===== src/rtl/folded_fir_scheduler.sv =====
// folded_fir_scheduler: sequencer for a time-shared FIR MAC.
// Accepts one sample per valid/ready handshake, shifts it into an NTAPS-deep
// delay line and presents one (sample, coefficient) pair per clock to an
// external MAC, with first/last strobes framing each output sample.
// Optional feature: define COEF_SHADOW_EN for a double-buffered coefficient
// bank whose commits only take effect on a sample boundary.
module folded_fir_scheduler #(
  parameter int unsigned NTAPS = 5,
  parameter int unsigned DW    = 12,
  parameter int unsigned CW    = 13,
  parameter int unsigned AW    = 3
) (
  input  logic                 clk100,
  input  logic                 reset,
  input  logic                 in_valid,
  output logic                 in_ready,
  input  logic signed [DW-1:0] in_data,
  input  logic                 coef_we,
  input  logic        [AW-1:0] coef_addr,
  input  logic signed [CW-1:0] coef_wdata,
  input  logic                 coef_commit,
  output logic                 mac_valid,
  output logic signed [DW-1:0] mac_data,
  output logic signed [CW-1:0] mac_coef,
  output logic        [AW-1:0] mac_tap,
  output logic                 mac_first,
  output logic                 mac_last,
  output logic                 busy
);

  localparam logic [AW-1:0] LAST_TAP = AW'(NTAPS - 1);

  typedef enum logic {
    IDLE = 1'b0,
    RUN  = 1'b1
  } state_t;

  state_t               state_q, state_d;
  logic        [AW-1:0] tap_q,   tap_d;
  logic signed [DW-1:0] x_q [NTAPS];
  logic signed [DW-1:0] x_d [NTAPS];
  logic signed [CW-1:0] c_q [NTAPS];
  logic signed [CW-1:0] c_d [NTAPS];

`ifdef COEF_SHADOW_EN
  logic signed [CW-1:0] s_q [NTAPS];
  logic signed [CW-1:0] s_d [NTAPS];
  logic                 commit_pend_q, commit_pend_d;
`else
  logic                 unused_coef_commit;
  assign unused_coef_commit = coef_commit;
`endif

  logic last_tap;
  logic accept;
  logic addr_ok;

  // Handshake: ready when idle or on the final tap, so samples can stream back-to-back.
  always_comb begin
    last_tap = (tap_q == LAST_TAP);
    in_ready = (state_q == IDLE) || ((state_q == RUN) && last_tap);
    accept   = in_valid && in_ready;
    addr_ok  = (32'(coef_addr) < NTAPS);
  end

  // Next-state and tap counter: IDLE/RUN sequencing, one tap per clock.
  always_comb begin
    state_d = state_q;
    tap_d   = tap_q;
    case (state_q)
      IDLE: begin
        if (accept) begin
          state_d = RUN;
          tap_d   = '0;
        end
      end
      RUN: begin
        if (last_tap) begin
          tap_d = '0;
          if (!accept) state_d = IDLE;
        end else begin
          tap_d = tap_q + AW'(1);
        end
      end
    endcase
  end

  // Delay line: shift only on accept, otherwise hold.
  always_comb begin
    for (int unsigned i = 0; i < NTAPS; i++) x_d[i] = x_q[i];
    if (accept) begin
      x_d[0] = in_data;
      for (int unsigned i = 1; i < NTAPS; i++) x_d[i] = x_q[i-1];
    end
  end

`ifdef COEF_SHADOW_EN
  // Coefficient banks: writes land in shadow; a pending commit copies shadow to
  // active only when idle or on an accept edge, so a sample never mixes banks.
  // The copy uses the registered shadow, so a write in the commit cycle is included.
  always_comb begin
    for (int unsigned i = 0; i < NTAPS; i++) begin
      s_d[i] = s_q[i];
      c_d[i] = c_q[i];
    end
    commit_pend_d = commit_pend_q;
    if (commit_pend_q && ((state_q == IDLE) || accept)) begin
      for (int unsigned i = 0; i < NTAPS; i++) c_d[i] = s_q[i];
      commit_pend_d = 1'b0;
    end
    if (coef_we && addr_ok) s_d[coef_addr] = coef_wdata;
    if (coef_commit) commit_pend_d = 1'b1;
  end
`else
  // Coefficient bank: direct write; out-of-range addresses are dropped.
  always_comb begin
    for (int unsigned i = 0; i < NTAPS; i++) c_d[i] = c_q[i];
    if (coef_we && addr_ok) c_d[coef_addr] = coef_wdata;
  end
`endif

  // MAC port: decoded purely from registered state.
  always_comb begin
    busy      = (state_q == RUN);
    mac_valid = busy;
    mac_data  = x_q[tap_q];
    mac_coef  = c_q[tap_q];
    mac_tap   = tap_q;
    mac_first = busy && (tap_q == '0);
    mac_last  = busy && last_tap;
  end

  // State, delay line and coefficient registers with async active-low reset.
  always_ff @(posedge clk100 or negedge reset) begin
    if (!reset) begin
      state_q <= IDLE;
      tap_q   <= '0;
      for (int unsigned i = 0; i < NTAPS; i++) begin
        x_q[i] <= '0;
        c_q[i] <= '0;
`ifdef COEF_SHADOW_EN
        s_q[i] <= '0;
`endif
      end
`ifdef COEF_SHADOW_EN
      commit_pend_q <= 1'b0;
`endif
    end else begin
      state_q <= state_d;
      tap_q   <= tap_d;
      for (int unsigned i = 0; i < NTAPS; i++) begin
        x_q[i] <= x_d[i];
        c_q[i] <= c_d[i];
`ifdef COEF_SHADOW_EN
        s_q[i] <= s_d[i];
`endif
      end
`ifdef COEF_SHADOW_EN
      commit_pend_q <= commit_pend_d;
`endif
    end
  end

endmodule


===== config.mk =====
export PLATFORM = ihp-sg13g2
export DESIGN_NAME = folded_fir_scheduler
export DESIGN_NICKNAME = d
export VERILOG_FILES = /design/src/rtl/folded_fir_scheduler.sv
export SDC_FILE = /design/constraint.sdc
export NUM_CORES = 1
export LEC_CHECK = 0
export ABC_AREA = 1
export BUFFER_PORTS_ARGS = -buffer_cell sg13g2_buf_1
export CAP_MARGIN = 20
export CORE_ASPECT_RATIO = 0.75
export CORE_MARGIN = 20
export CORE_UTILIZATION = 59
export CTS_CLUSTER_DIAMETER = 30
export DETAILED_ROUTE_END_ITERATION = 6
export GPL_TIMING_DRIVEN = 0
export PLACE_DENSITY = 0.82
export SLEW_MARGIN = 30
export SYNTH_ARGS = -nofsm -noshare
export SYNTH_HDL_FRONTEND = slang
export SYNTH_SLANG_ARGS = --single-unit

===== constraint.sdc =====
create_clock -name clk100 -period 1.3 [get_ports clk100]
set_input_delay 0.26 -clock clk100 [delete_from_list [all_inputs] [get_ports clk100]]
set_output_delay 0.26 -clock clk100 [all_outputs]
set_load 0.02 [all_outputs]

===== ihp-sg13g2_excerpts/config.mk =====
# From ihp-sg13g2/config.mk (excerpt)
# A value set with ?= is a default, which the design's own settings replace.
export DONT_USE_CELLS += \
sg13g2_lgcp_1 \
sg13g2_sighold \
sg13g2_slgcp_1 \
sg13g2_dfrbp_2
export CORE_MARGIN ?= 17.5
export PLACE_DENSITY ?= 0.65
export MIN_ROUTING_LAYER    ?= Metal2
export MAX_ROUTING_LAYER    ?= Metal5

===== ihp-sg13g2_excerpts/tech.lef =====
# From ihp-sg13g2/lef/sg13g2_tech.lef (excerpt)
LAYER Metal2
  TYPE ROUTING ;
  DIRECTION VERTICAL ;
  PITCH 0.48 ;
  WIDTH 0.20 ;
END Metal2
LAYER Metal3
  TYPE ROUTING ;
  DIRECTION HORIZONTAL ;
  PITCH 0.42 ;
  WIDTH 0.20 ;
END Metal3
LAYER Metal4
  TYPE ROUTING ;
  DIRECTION VERTICAL ;
  PITCH 0.48 ;
  WIDTH 0.20 ;
END Metal4
LAYER Metal5
  TYPE ROUTING ;
  DIRECTION HORIZONTAL ;
  PITCH 0.42 ;
  WIDTH 0.20 ;
END Metal5
# From ihp-sg13g2/lef/sg13g2_stdcell.lef (excerpt)
SITE CoreSite
  CLASS CORE ;
  SIZE 0.48 BY 3.78 ;
END CoreSite

===== ihp-sg13g2_excerpts/setRC.tcl =====
# From ihp-sg13g2/setRC.tcl (excerpt)
# Resistance in kohm and capacitance in pF, per um of wire. Final timing uses extracted values instead.
set_layer_rc -layer Metal2 -resistance 2.53519E-03 -capacitance 1.69121E-04
set_layer_rc -layer Metal3 -resistance 1.54329E-03 -capacitance 1.82832E-04
set_layer_rc -layer Metal4 -resistance 6.31424E-04 -capacitance 1.66454E-04
set_layer_rc -layer Metal5 -resistance 6.84051E-04 -capacitance 8.57431E-05
set_wire_rc -signal -resistance 2.07259E-03 -capacitance 1.73072E-04
set_wire_rc -clock -resistance 2.48603E-03 -capacitance 1.44812E-04

===== ihp-sg13g2_excerpts/cells.lib =====
/* Parts of the Liberty data used for synthesis and timing (excerpt, values as in the source).
   Cells: for some kinds of gate, the type with the most instances after synthesis (run 1). It also
   covers part of the worst setup path after synthesis (run 1). Delay tables are given for some arcs
   of that path. Other cells, attributes and tables are omitted. */
/* ihp-sg13g2/lib/sg13g2_stdcell_typ_1p20V_25C.lib */
library (sg13g2_stdcell_typ_1p20V_25C) {
  delay_model : table_lookup;
  capacitive_load_unit (1,pf);
  leakage_power_unit : "1pW";
  time_unit : "1ns";
  voltage_unit : "1V";
  nom_temperature : 25;
  nom_voltage : 1.2;
  operating_conditions (sg13g2_stdcell_typ_1p20V_25C) {
    process : 1;
    temperature : 25;
    voltage : 1.2;
  }
  lu_table_template (TIMING_DELAY_7x7ds1) {
    variable_1 : input_net_transition;
    variable_2 : total_output_net_capacitance;
  }
  cell (sg13g2_dfrbpq_1) {
    area : 48.9888;
    cell_leakage_power : 510.516;
    pin (Q) {
      direction : "output";
      function : "IQ";
      max_capacitance : 0.3;
    }
    pin (CLK) {
      direction : "input";
      capacitance : 0.00276968;
    }
    pin (D) {
      direction : "input";
      capacitance : 0.00141962;
    }
    pin (RESET_B) {
      direction : "input";
      capacitance : 0.00508666;
    }
    ff (IQ,IQN) {
      clear : "RESET_B'";
      clocked_on : "CLK";
      next_state : "D";
    }
  }
  cell (sg13g2_nand2_1) {
    area : 7.2576;
    cell_leakage_power : 81.2456;
    pin (Y) {
      direction : "output";
      function : "!(A*B)";
      max_capacitance : 0.3;
      timing () {
        related_pin : "A";
        timing_sense : negative_unate;
        timing_type : combinational;
        cell_fall (TIMING_DELAY_7x7ds1) {
          index_1 ("0.0186, 0.0966, 0.174, 0.3294, 0.6408, 1.263, 2.5074");
          index_2 ("0.001, 0.0234, 0.039, 0.0648, 0.108, 0.18, 0.3");
          values ( \
            "0.0301493, 0.124142, 0.187883, 0.29313, 0.469409, 0.762919, 1.25192", \
            "0.0529312, 0.165599, 0.230177, 0.335584, 0.511926, 0.805905, 1.2946", \
            "0.0657727, 0.201198, 0.27019, 0.377409, 0.55381, 0.84744, 1.33675", \
            "0.083334, 0.257155, 0.338092, 0.455491, 0.636576, 0.930417, 1.41947", \
            "0.108238, 0.339725, 0.442995, 0.58445, 0.789091, 1.09727, 1.58804", \
            "0.142924, 0.458353, 0.594399, 0.778627, 1.03151, 1.38982, 1.91688", \
            "0.191579, 0.617376, 0.80621, 1.05328, 1.38733, 1.84044, 2.47157" \
          );
        }
      }
    }
    pin (A) {
      direction : "input";
      capacitance : 0.00288593;
    }
    pin (B) {
      direction : "input";
      capacitance : 0.00297812;
    }
  }
  cell (sg13g2_nor2_1) {
    area : 7.2576;
    pin (Y) {
      direction : "output";
      function : "!(A+B)";
      max_capacitance : 0.3;
      timing () {
        related_pin : "B";
        timing_sense : negative_unate;
        timing_type : combinational;
        cell_rise (TIMING_DELAY_7x7ds1) {
          index_1 ("0.0186, 0.0966, 0.174, 0.3294, 0.6408, 1.263, 2.5074");
          index_2 ("0.001, 0.0234, 0.039, 0.0648, 0.108, 0.18, 0.3");
          values ( \
            "0.0354437, 0.167884, 0.257977, 0.406183, 0.654438, 1.06774, 1.75696", \
            "0.0583183, 0.203188, 0.293381, 0.442158, 0.690831, 1.10461, 1.79402", \
            "0.0706742, 0.236449, 0.327929, 0.476635, 0.725244, 1.14, 1.82824", \
            "0.0875366, 0.294866, 0.395804, 0.54924, 0.798443, 1.21217, 1.90141", \
            "0.110238, 0.382659, 0.507416, 0.682432, 0.944948, 1.36212, 2.05097", \
            "0.139966, 0.503209, 0.664244, 0.885028, 1.19355, 1.64636, 2.34522", \
            "0.178398, 0.659607, 0.878351, 1.16965, 1.5666, 2.11326, 2.89652" \
          );
        }
      }
    }
    pin (A) {
      direction : "input";
      capacitance : 0.00304068;
    }
    pin (B) {
      direction : "input";
      capacitance : 0.00291906;
    }
  }
  cell (sg13g2_nor2b_1) {
    area : 9.072;
    cell_leakage_power : 130.258;
    pin (Y) {
      direction : "output";
      function : "!(A+!B_N)";
      max_capacitance : 0.3;
    }
    pin (A) {
      direction : "input";
      capacitance : 0.00292348;
    }
    pin (B_N) {
      direction : "input";
      capacitance : 0.00226593;
    }
  }
  cell (sg13g2_o21ai_1) {
    area : 9.072;
    cell_leakage_power : 126.64;
    pin (Y) {
      direction : "output";
      function : "!((A1+A2)*B1)";
      max_capacitance : 0.3;
    }
    pin (A1) {
      direction : "input";
      capacitance : 0.00337155;
    }
    pin (A2) {
      direction : "input";
      capacitance : 0.0033406;
    }
    pin (B1) {
      direction : "input";
      capacitance : 0.00320963;
    }
  }
}

# After elaboration in Yosys (flattened, before gate mapping)
# Index checks and enable logic that the tools add are counted.
[op_classes]
n_eq_ne = 2
order_cmp = 4
muxes = 15
n_addsub = 1
n_reduce_logical = 7
n_bitwise = 3
[ops]
columns = ["cell", "n"]
rows = [
  ["$bwmux 65", 1],
  ["$bmux 13 s3", 1],
  ["$demux 13 s3", 1],
  ["$mux 13", 3],
  ["$bmux 12 s3", 1],
  ["$mux 12", 2],
  ["$ge 4x4->1 const B", 2],
  ["$not 3->4", 2],
  ["$mux 3", 2],
  ["$pmux 3 s2", 1],
  ["$logic_and 1x1->1", 5],
  ["$lt 4x1->1 const B", 1],
  ["$add 3x1->3 const B", 1],
  ["$eq 3x3->1 const B", 1],
  ["$logic_not 3->1", 1],
  ["$lt 3x3->1 const B", 1],
  ["$mux 1", 2],
  ["$ne 2x2->1 const B", 1],
  ["$pmux 1 s2", 1],
  ["$logic_or 1x1->1", 1],
  ["$not 1->1", 1],
]
[totals]
word_cells = 44
output_inout_bits = 33
input_bits = 33
regBits = 129

# Logic depth before layout (Yosys ltp)
# Gate-level depths: netlist (run 1).
[logic_depth]
word_depth = 7
mapped_depth = 9
ltp_nobuf = 7

# Least setup slack after synthesis (run 1)
# Ideal clock, no wire load.
[synth_timing]
path_kind = "flip-flop to output port"
start = "register tap_q[0] (netlist: mac_tap[0])"
end = "output port mac_data[9]"
arrival_ns = 0.910
path_slack_ns = 0.130
required_ns = 1.040
stages_incl_launch_ff = 10
path_cell_list = "dfrbpq_1 -> buf_16 -> inv_8 -> nand2_2 -> buf_1 -> nor2b_1 -> nor2_1 -> nand2_1 -> nand2_1 -> nand2_1"
[synth_via]
elab_chain_len = 4
[synth_rtl]
columns = ["element", "line", "text"]
rows = [
  ["start, declared", "39", "logic [AW-1:0] tap_q, tap_d;"],
  ["start signal, assigned", "150", "tap_q <= tap_d;"],
  ["$not 3->4 (not written as such)", "126", "mac_data = x_q[tap_q];"],
  ["$bmux 12 s3", "126", ""],
  ["$mux 12 (not written as such) (2 in a row)", "126", ""],
  ["end, declared", "23", "output logic signed [DW-1:0] mac_data,"],
]
# No other way between the ends. The select of a mux whose other input is x is not followed.

# Worst setup path in the final report (run 1)
[layout_timing]
start = "register tap_q[1] (netlist: mac_tap[1])"
end = "output port mac_data[6]"
# The elaborated chain is that of the path after synthesis.

# The excerpt's cells in the synthesized netlist (run 1)
[synth_cells_by_type]
columns = ["lib_cell", "n", "area_um2"]
rows = [
  ["nand2_1", 229, 1662.0],
  ["dfrbpq_1", 129, 6319.6],
  ["nor2b_1", 77, 698.5],
  ["o21ai_1", 66, 598.8],
  ["nor2_1", 56, 406.4],
  ["types not in the excerpt (14)", 251, 2732.4],
  ["all cells", 808, 12417.7],
]

# Cell delays on the worst setup path before layout (run 1)
# Ideal clock, no wire load.
[synth_launch]
path_kind = "flip-flop to output port"
launch_clk_at_ns = 0.0000
[synth_arcs]
columns = ["lib_cell", "pins", "edges", "input_slew_ns", "load_pF", "arc_delay_ns"]
rows = [
  ["dfrbpq_1", "CLK->Q", "rise->rise", 0.0000, 0.0373, 0.2511],
  ["buf_16", "A->X", "rise->rise", 0.1589, 0.0516, 0.1237],
  ["inv_8", "A->Y", "rise->fall", 0.0331, 0.0173, 0.0242],
  ["nand2_2", "A->Y", "fall->rise", 0.0155, 0.0196, 0.0462],
  ["buf_1", "A->X", "rise->rise", 0.0555, 0.0300, 0.1498],
  ["nor2b_1", "A->Y", "rise->fall", 0.1303, 0.0028, 0.0552],
  ["nor2_1", "B->Y", "fall->rise", 0.0371, 0.0031, 0.0535],
  ["nand2_1", "B->Y", "rise->fall", 0.0478, 0.0028, 0.0523],
  ["nand2_1", "A->Y", "fall->rise", 0.0342, 0.0029, 0.0328],
  ["nand2_1", "A->Y", "rise->fall", 0.0411, 0.0200, 0.1210],
]
[synth_capture]
arrival_ns = 0.9098
required_ns = 1.0400
path_slack_ns = 0.1302

==> results of run 1 <==
==> sequential cells by signal (all words and copies together), names as in the netlist <==
register and flops:
x_q 60, c_q 65, busy 1, mac_tap 3
==> through the flow <==
step           area [µm²]  setup WS (ns)  hold WS, ns  cells
3_5_place_dp        13320        -0.6525       0.2788    932
2_1_floorplan       12420         0.1302       0.2658    808
4_1_cts             15820        -0.3107      0.04229   1000
3_3_place_gp        12880         -2.207       0.2762    872
6_report            17430        -0.4618      0.03816   1021
5_1_grt             17430        -0.5537      0.01036   1021
==> repair_timing <==
| item | in CTS | in global routing |
|---|---|---|
| pin swaps | 14 | 30 |
| setup buffers | 23 | 24 |
| resized for setup | 162 | 215 |
| setup endpoints to repair | 89 | 76 |
| cloned | 0 | 0 |
| hold buffers | 0 | 0 |
==> path summary, 6_finish.rpt <==
check | from | to | slack (ns) | cells past startpoint
max | mac_tap[1] | mac_data[6] | -0.46 | 11
min | in_data[6] | x_q[54] | 0.04 | 3
max reg2reg | mac_tap[0] | x_q[0] | -0.15 | 13
min reg2reg | c_q[9] | c_q[9] | 0.29 | 2
max in group asynchronous | reset | c_q[51] | 0.10 | 5
min in group asynchronous | reset | c_q[6] | 0.47 | 3
==> kinds of logic after synthesis <==
logic type | share of synthesized area
buffers and inverters | 0.08504
AO/OA/AOI/OAI | 0.05055
AND/OR/NAND/NOR | 0.3555
flip-flops | 0.5089
==> layer usage <==
| metal | wire (µm) | vias to the layer above | share of wire |
|---|---|---|---|
| Metal5 | 772 | - | 0.019 |
| Metal4 | 5259 | 85 | 0.13 |
| Metal3 | 15560 | 741 | 0.39 |
| Metal2 | 18310 | 3526 | 0.46 |
| Metal1 | - | 3034 | - |
==> power groups by stage <==
stage	Clock (mW)	Combinational, mW	Sequential [mW]
after global routing	5.46	8.70	7.65
after floorplan	0	3.20	7.34
after detailed placement	0	4.59	7.44
after CTS	5.14	6.08	7.44
final	5.30	8.39	7.61
after global placement	0	4.25	7.45
==> worst max-delay path, delay by kind of cell, from the launching register on <==
family                 cells  cell delay (ns)
buffers and inverters      5             0.47
AND/OR/NAND/NOR            6             0.43
flip-flops                 1             0.21
==> area by class of cell <==
cell class / count / area [µm²]
Buffer: 43 / 894.5
Clock buffer: 49 / 1504
Clock inverter: 1 / 5.443
Fill cell: 510 / 2771
Inverter: 45 / 274.0
Multi-Input combinational cell: 587 / 5686
Sequential cell: 129 / 6325
Timing Repair Buffer: 167 / 2745
==> cell usage after synthesis <==
cell,count
nor3_1,25
nor2_1,56
a21oi_1,2
buf_8,9
buf_2,16
dfrbpq_1,129
buf_1,15
nand2_2,124
buf_16,7
o21ai_1,66
inv_2,1
nand2_1,229
nand2b_1,1
inv_1,42
nand3_1,4
nor2b_1,77
a22oi_1,1
nand3b_1,2
inv_8,2
==> flow_summary.yaml, run 1 <==
floorplan:
  tap_cells: 0
  fp.dieW_um: 207.5
  fp.dieH_um: 165.6
  io_pins: 66
  num_rows: 32
  dieArea_mm2: 0.03437
  start_util: 0.6146
  coreArea_mm2: 0.02021
sta:
  fmax_mhz: 567.6
  finClkSkew_ns: 0.01176
  finalCritPeriodShare: 1.355
  worstMarginPinSlew_ns: 0.2928
  rsz0062_at_grt: "true"
  tns_ns: -13.05
  fin_crit_ns: 1.762
  drv_fanout: 1
  final_max_slew_viol_count: 0
  maxSlewHeadroom: 0.8832
  setup_viol: 85
  worst_slack_ns: -0.4618
  hold_viol: 0
critical_path:
  path_cells: "buf_16, nand2_2, buf_8, buf_8, buf_16, nor2b_1, nor2_1, nand2_1, nand2_1, nand2_1, buf_2"
  crit_path_frequent_cell: "nand2_1"
  max_stage_delay_ns: 0.21
  arrival_ns: 1.50
  cp_data_required_time_ns: 1.04
  cp-start-kind: "flip-flop"
  crit_type: "flip-flop to primary output"
  path_max_fanout: 8
  cp-end-kind: "primary output"
  crit_slowest_cell: "dfrbpq_2"
route:
  drt_iter0_drc: 892
  vias: 7386
  ant_nets: 0
  viasPerCell: 7.234
  drc: 0
  detail_route.first_pass.iterations: 5
  post_drt_wl_per_cell_um: 39.08
  drt-total-wl_mm: 39.90
final_layout:
  final_common_cell: "nand2_2"
  final_core_util: 0.8629
  fin_nets: 1055
  final_cell_mix: "nand2_2, nand2_1, dfrbpq_1"
  n_antenna_cell: 0
  syn_to_final_growth_pct: 40.40
  drive_above_1_share: 0.4515
outcome:
  status: "finished, violations left"
  violations: "fanout limit, setup timing"
worst_hold_path:
  hold_path_class: "input pin to flip-flop"
grt:
  grt_pass1_vias: 6079
  metal2_usage: 0.2843
  busiest_layer: "Metal2"
  antenna_found_initial: 0
  overflow: 0
  use_metal4: 0.007212
  grt_max_degree: 17
  grt_pass1_wl_mm: 44.63
  grtUsageTotal: 0.1141
  use_metal3: 0.1761
power:
  p_per_area_mw_per_mm2: 1222
  seqPwrFrac: 0.357
  switchingPower_mw: 6.437
  swShare: 0.3022
  pwr-share-comb: 0.394
  leakagePower_nw: 410.5
  vdd_ir_drop_max_v: 0.01365
  intPower_mw: 14.86
  clkPwrFrac: 0.249
  total_power_mw: 21.30
synth:
  avgSynthCellArea_um2: 15.37
  yosysSeqAreaShare: 0.5089
  syn_nets: 841
  yosysWarningCount: 1
  synth_area_mm2: 0.01242
  synth_top_area_frac: 0.5089
  synth_cell_types: 19
  synth_top_area_cell: "dfrbpq_1"
  synth_area_leaders: "dfrbpq_1, nand2_1, nand2_2, nor2b_1, o21ai_1"
  synth_cells: 808
  ys_seq_elements: 129
clock_network:
  insertion_delay_ns: 0.38
  cts_tree: "done"
  root_buffer: "buf_8"
  clk_pin_slew_ns: 0.03
  htree_levels: 5
  cts_sinks: 129
  cts_buffer_depth: 3
  cts-buffers-inserted: 49
placed_design:
  gp_congestion: 0.4771
  dp_hpwl_mm: 19.62
  io_buffers: 64
flow_run:
  maxCapViolCount: 0
Note: power is estimated with default switching activity, not from simulation.
==> inputs of run 2 (changes only) <==
==> constraint.sdc (replaced) <==
create_clock -name clk100 -period 1.8 [get_ports clk100]
set_input_delay 0.36 -clock clk100 [delete_from_list [all_inputs] [get_ports clk100]]
set_output_delay 0.36 -clock clk100 [all_outputs]
set_load 0.02 [all_outputs]
==> flow_summary.yaml, run 2 (synthesis gave the netlist of run 1 again) <==
outcome:
  status: "finished, violations left"
  violations: "fanout limit"
final_layout:
  instances_no_fill: 999
  final_cell_mix: "nand2_1, nand2_2, dfrbpq_1"
  n_antenna_cell: 0
  largest_reg_flops: 65
  final_core_util: 0.7785
  syn_to_final_growth_pct: 26.67
  nFillCells: 779
  fin_area_mm2: 0.01573
  multi_input_area_mm2: 0.005267
  largest-register: "c_q"
  final_common_cell: "nand2_1"
  ff_latch_area_mm2: 0.006323
  fin_nets: 1033
  drive_above_1_share: 0.3163
route:
  detail_route.first_pass.iterations: 5
  ant_nets: 0
  post_drt_wl_per_cell_um: 28.78
  wl_metal2_mm: 14.11
  viasPerCell: 6.282
  wl_metal3_mm: 12.48
  drt-total-wl_mm: 28.76
  drt_iter0_drc: 548
  vias: 6276
  drc: 0
  wl_metal4_mm: 2.103
clock_network:
  htree_levels: 5
  cts_sinks: 129
  clk_pin_slew_ns: 0.02
  hold_buffers: 0
  cts_tree: "done"
  root_buffer: "buf_8"
  insertion_delay_ns: 0.37
  cts_buffer_depth: 3
  cts-buffers-inserted: 49
power:
  pwr-share-comb: 0.322
  clkPwrFrac: 0.277
  leakagePower_nw: 438.4
  total_power_mw: 13.45
  swShare: 0.2770
  vdd_ir_drop_max_v: 0.007907
  seqPwrFrac: 0.401
  intPower_mw: 9.724
  switchingPower_mw: 3.725
  p_per_area_mw_per_mm2: 855.1
worst_hold_path:
  min_to: "x_q[53]"
  hold_path_class: "input pin to flip-flop"
  hp-start: "in_data[5]"
  holdPathStages: 3
critical_path:
  rr_worst_depth: 11
  arrival_ns: 1.40
  path_cells: "buf_16, buf_1, buf_4, nor3_1, nor2_1, nand2_1, nand2_1, nand2_1, buf_2"
  crit_path_frequent_cell: "nand2_1"
  crit_type: "flip-flop to primary output"
  worst-path-buf-inv: 4
  reg2reg_slack_ns: 0.37
  cp-end-kind: "primary output"
  rr_endpoint: "x_q[31]"
  cp-start-kind: "flip-flop"
  cp_top_family: "buffers and inverters"
  regToRegStartpoint: "mac_tap[1]"
  crit_slowest_cell: "dfrbpq_2"
  path_max_fanout: 8
  max_stage_delay_ns: 0.21
  cp_data_required_time_ns: 1.44
placed_design:
  place_ws_ns: -0.2525
  gp_congestion: 0.4771
  dp_hpwl_mm: 19.62
  io_buffers: 64
  placed_area_mm2: 0.01332
  dp_cells: 932
grt:
  busiest_layer: "Metal2"
  use_metal3: 0.1741
  grt_pass1_vias: 5954
  grt_max_degree: 17
  antenna_found_initial: 0
  grtUsageTotal: 0.1064
  overflow: 0
  use_metal4: 0.002530
  grt_pass1_wl_mm: 41.78
  metal2_usage: 0.2568
sta:
  final_max_slew_viol_count: 0
  finClkSkew_ns: 0.008796
  fmax_mhz: 567.4
  worstMarginPinSlew_ns: 0.3086
  maxSlewHeadroom: 0.8769
  hold_viol: 0
  finalCritPeriodShare: 0.9792
  holdWs_ns: 0.1553
  tns_ns: 0
  fin_crit_ns: 1.763
  worst_slack_ns: 0.03745
  setup_viol: 0
  drv_fanout: 1
floorplan:
  coreArea_mm2: 0.02021
  fp.dieW_um: 207.5
  start_util: 0.6146
  io_pins: 66
  dieArea_mm2: 0.03437
  fp.dieH_um: 165.6
  tap_cells: 0
  num_rows: 32
flow_run:
  maxCapViolCount: 0
run 2: power by group through the flow:
stage,Sequential (mW),Clock (mW),Combinational (mW)
finish,5.40,3.72,4.33
global route,5.45,3.87,4.61
CTS,5.36,3.71,3.81
detailed placement,5.38,0,3.32
global placement,5.38,0,3.07
floorplan,5.30,0,2.31
run 2: cell type report:
cell class	instances	area share
timing repair buffer	144	0.09690
sequential	129	0.4020
multi-input combinational	587	0.3349
buffer	44	0.05283
clock inverter	1	0.0003461
clock buffer	49	0.09563
inverter	45	0.01742
run 2: metal layers:
layer   up-vias  share of wire
Metal5        -         0.0019
Metal4       15          0.073
Metal3      368           0.43
Metal2     2913           0.49
Metal1     2980              -
run 2: worst max path at each step:
stage / from / slack [ns] / to / depth (start not counted)
after floorplan: mac_tap[0] / 0.53 / mac_data[9] / 9
final: mac_tap[0] / 0.04 / mac_coef[7] / 9
after global placement: reset / -1.81 / x_q[53] / 1
after CTS: mac_tap[1] / -0.008 / mac_coef[1] / 12
after global routing: mac_tap[1] / -0.04 / mac_coef[6] / 10
after detailed placement: mac_tap[0] / -0.25 / mac_data[9] / 13
run 2: repair_timing:
item / CTS / global route
setup endpoints to repair: 25 / 25
cloned: 0 / 0
gates resized for setup: 81 / 79
pin swaps: 5 / 8
setup buffers: 10 / 10
run 2: worst reg2reg max path, stage delays in order (launching register included):
cell      delay (ns)
dfrbpq_2        0.22
buf_16          0.10
inv_8           0.03
nand3_1         0.06
buf_1           0.13
nand2_2         0.09
nand2_2         0.05
buf_8           0.12
buf_16          0.09
buf_1           0.26
nand2_2         0.12
nand2_2         0.05
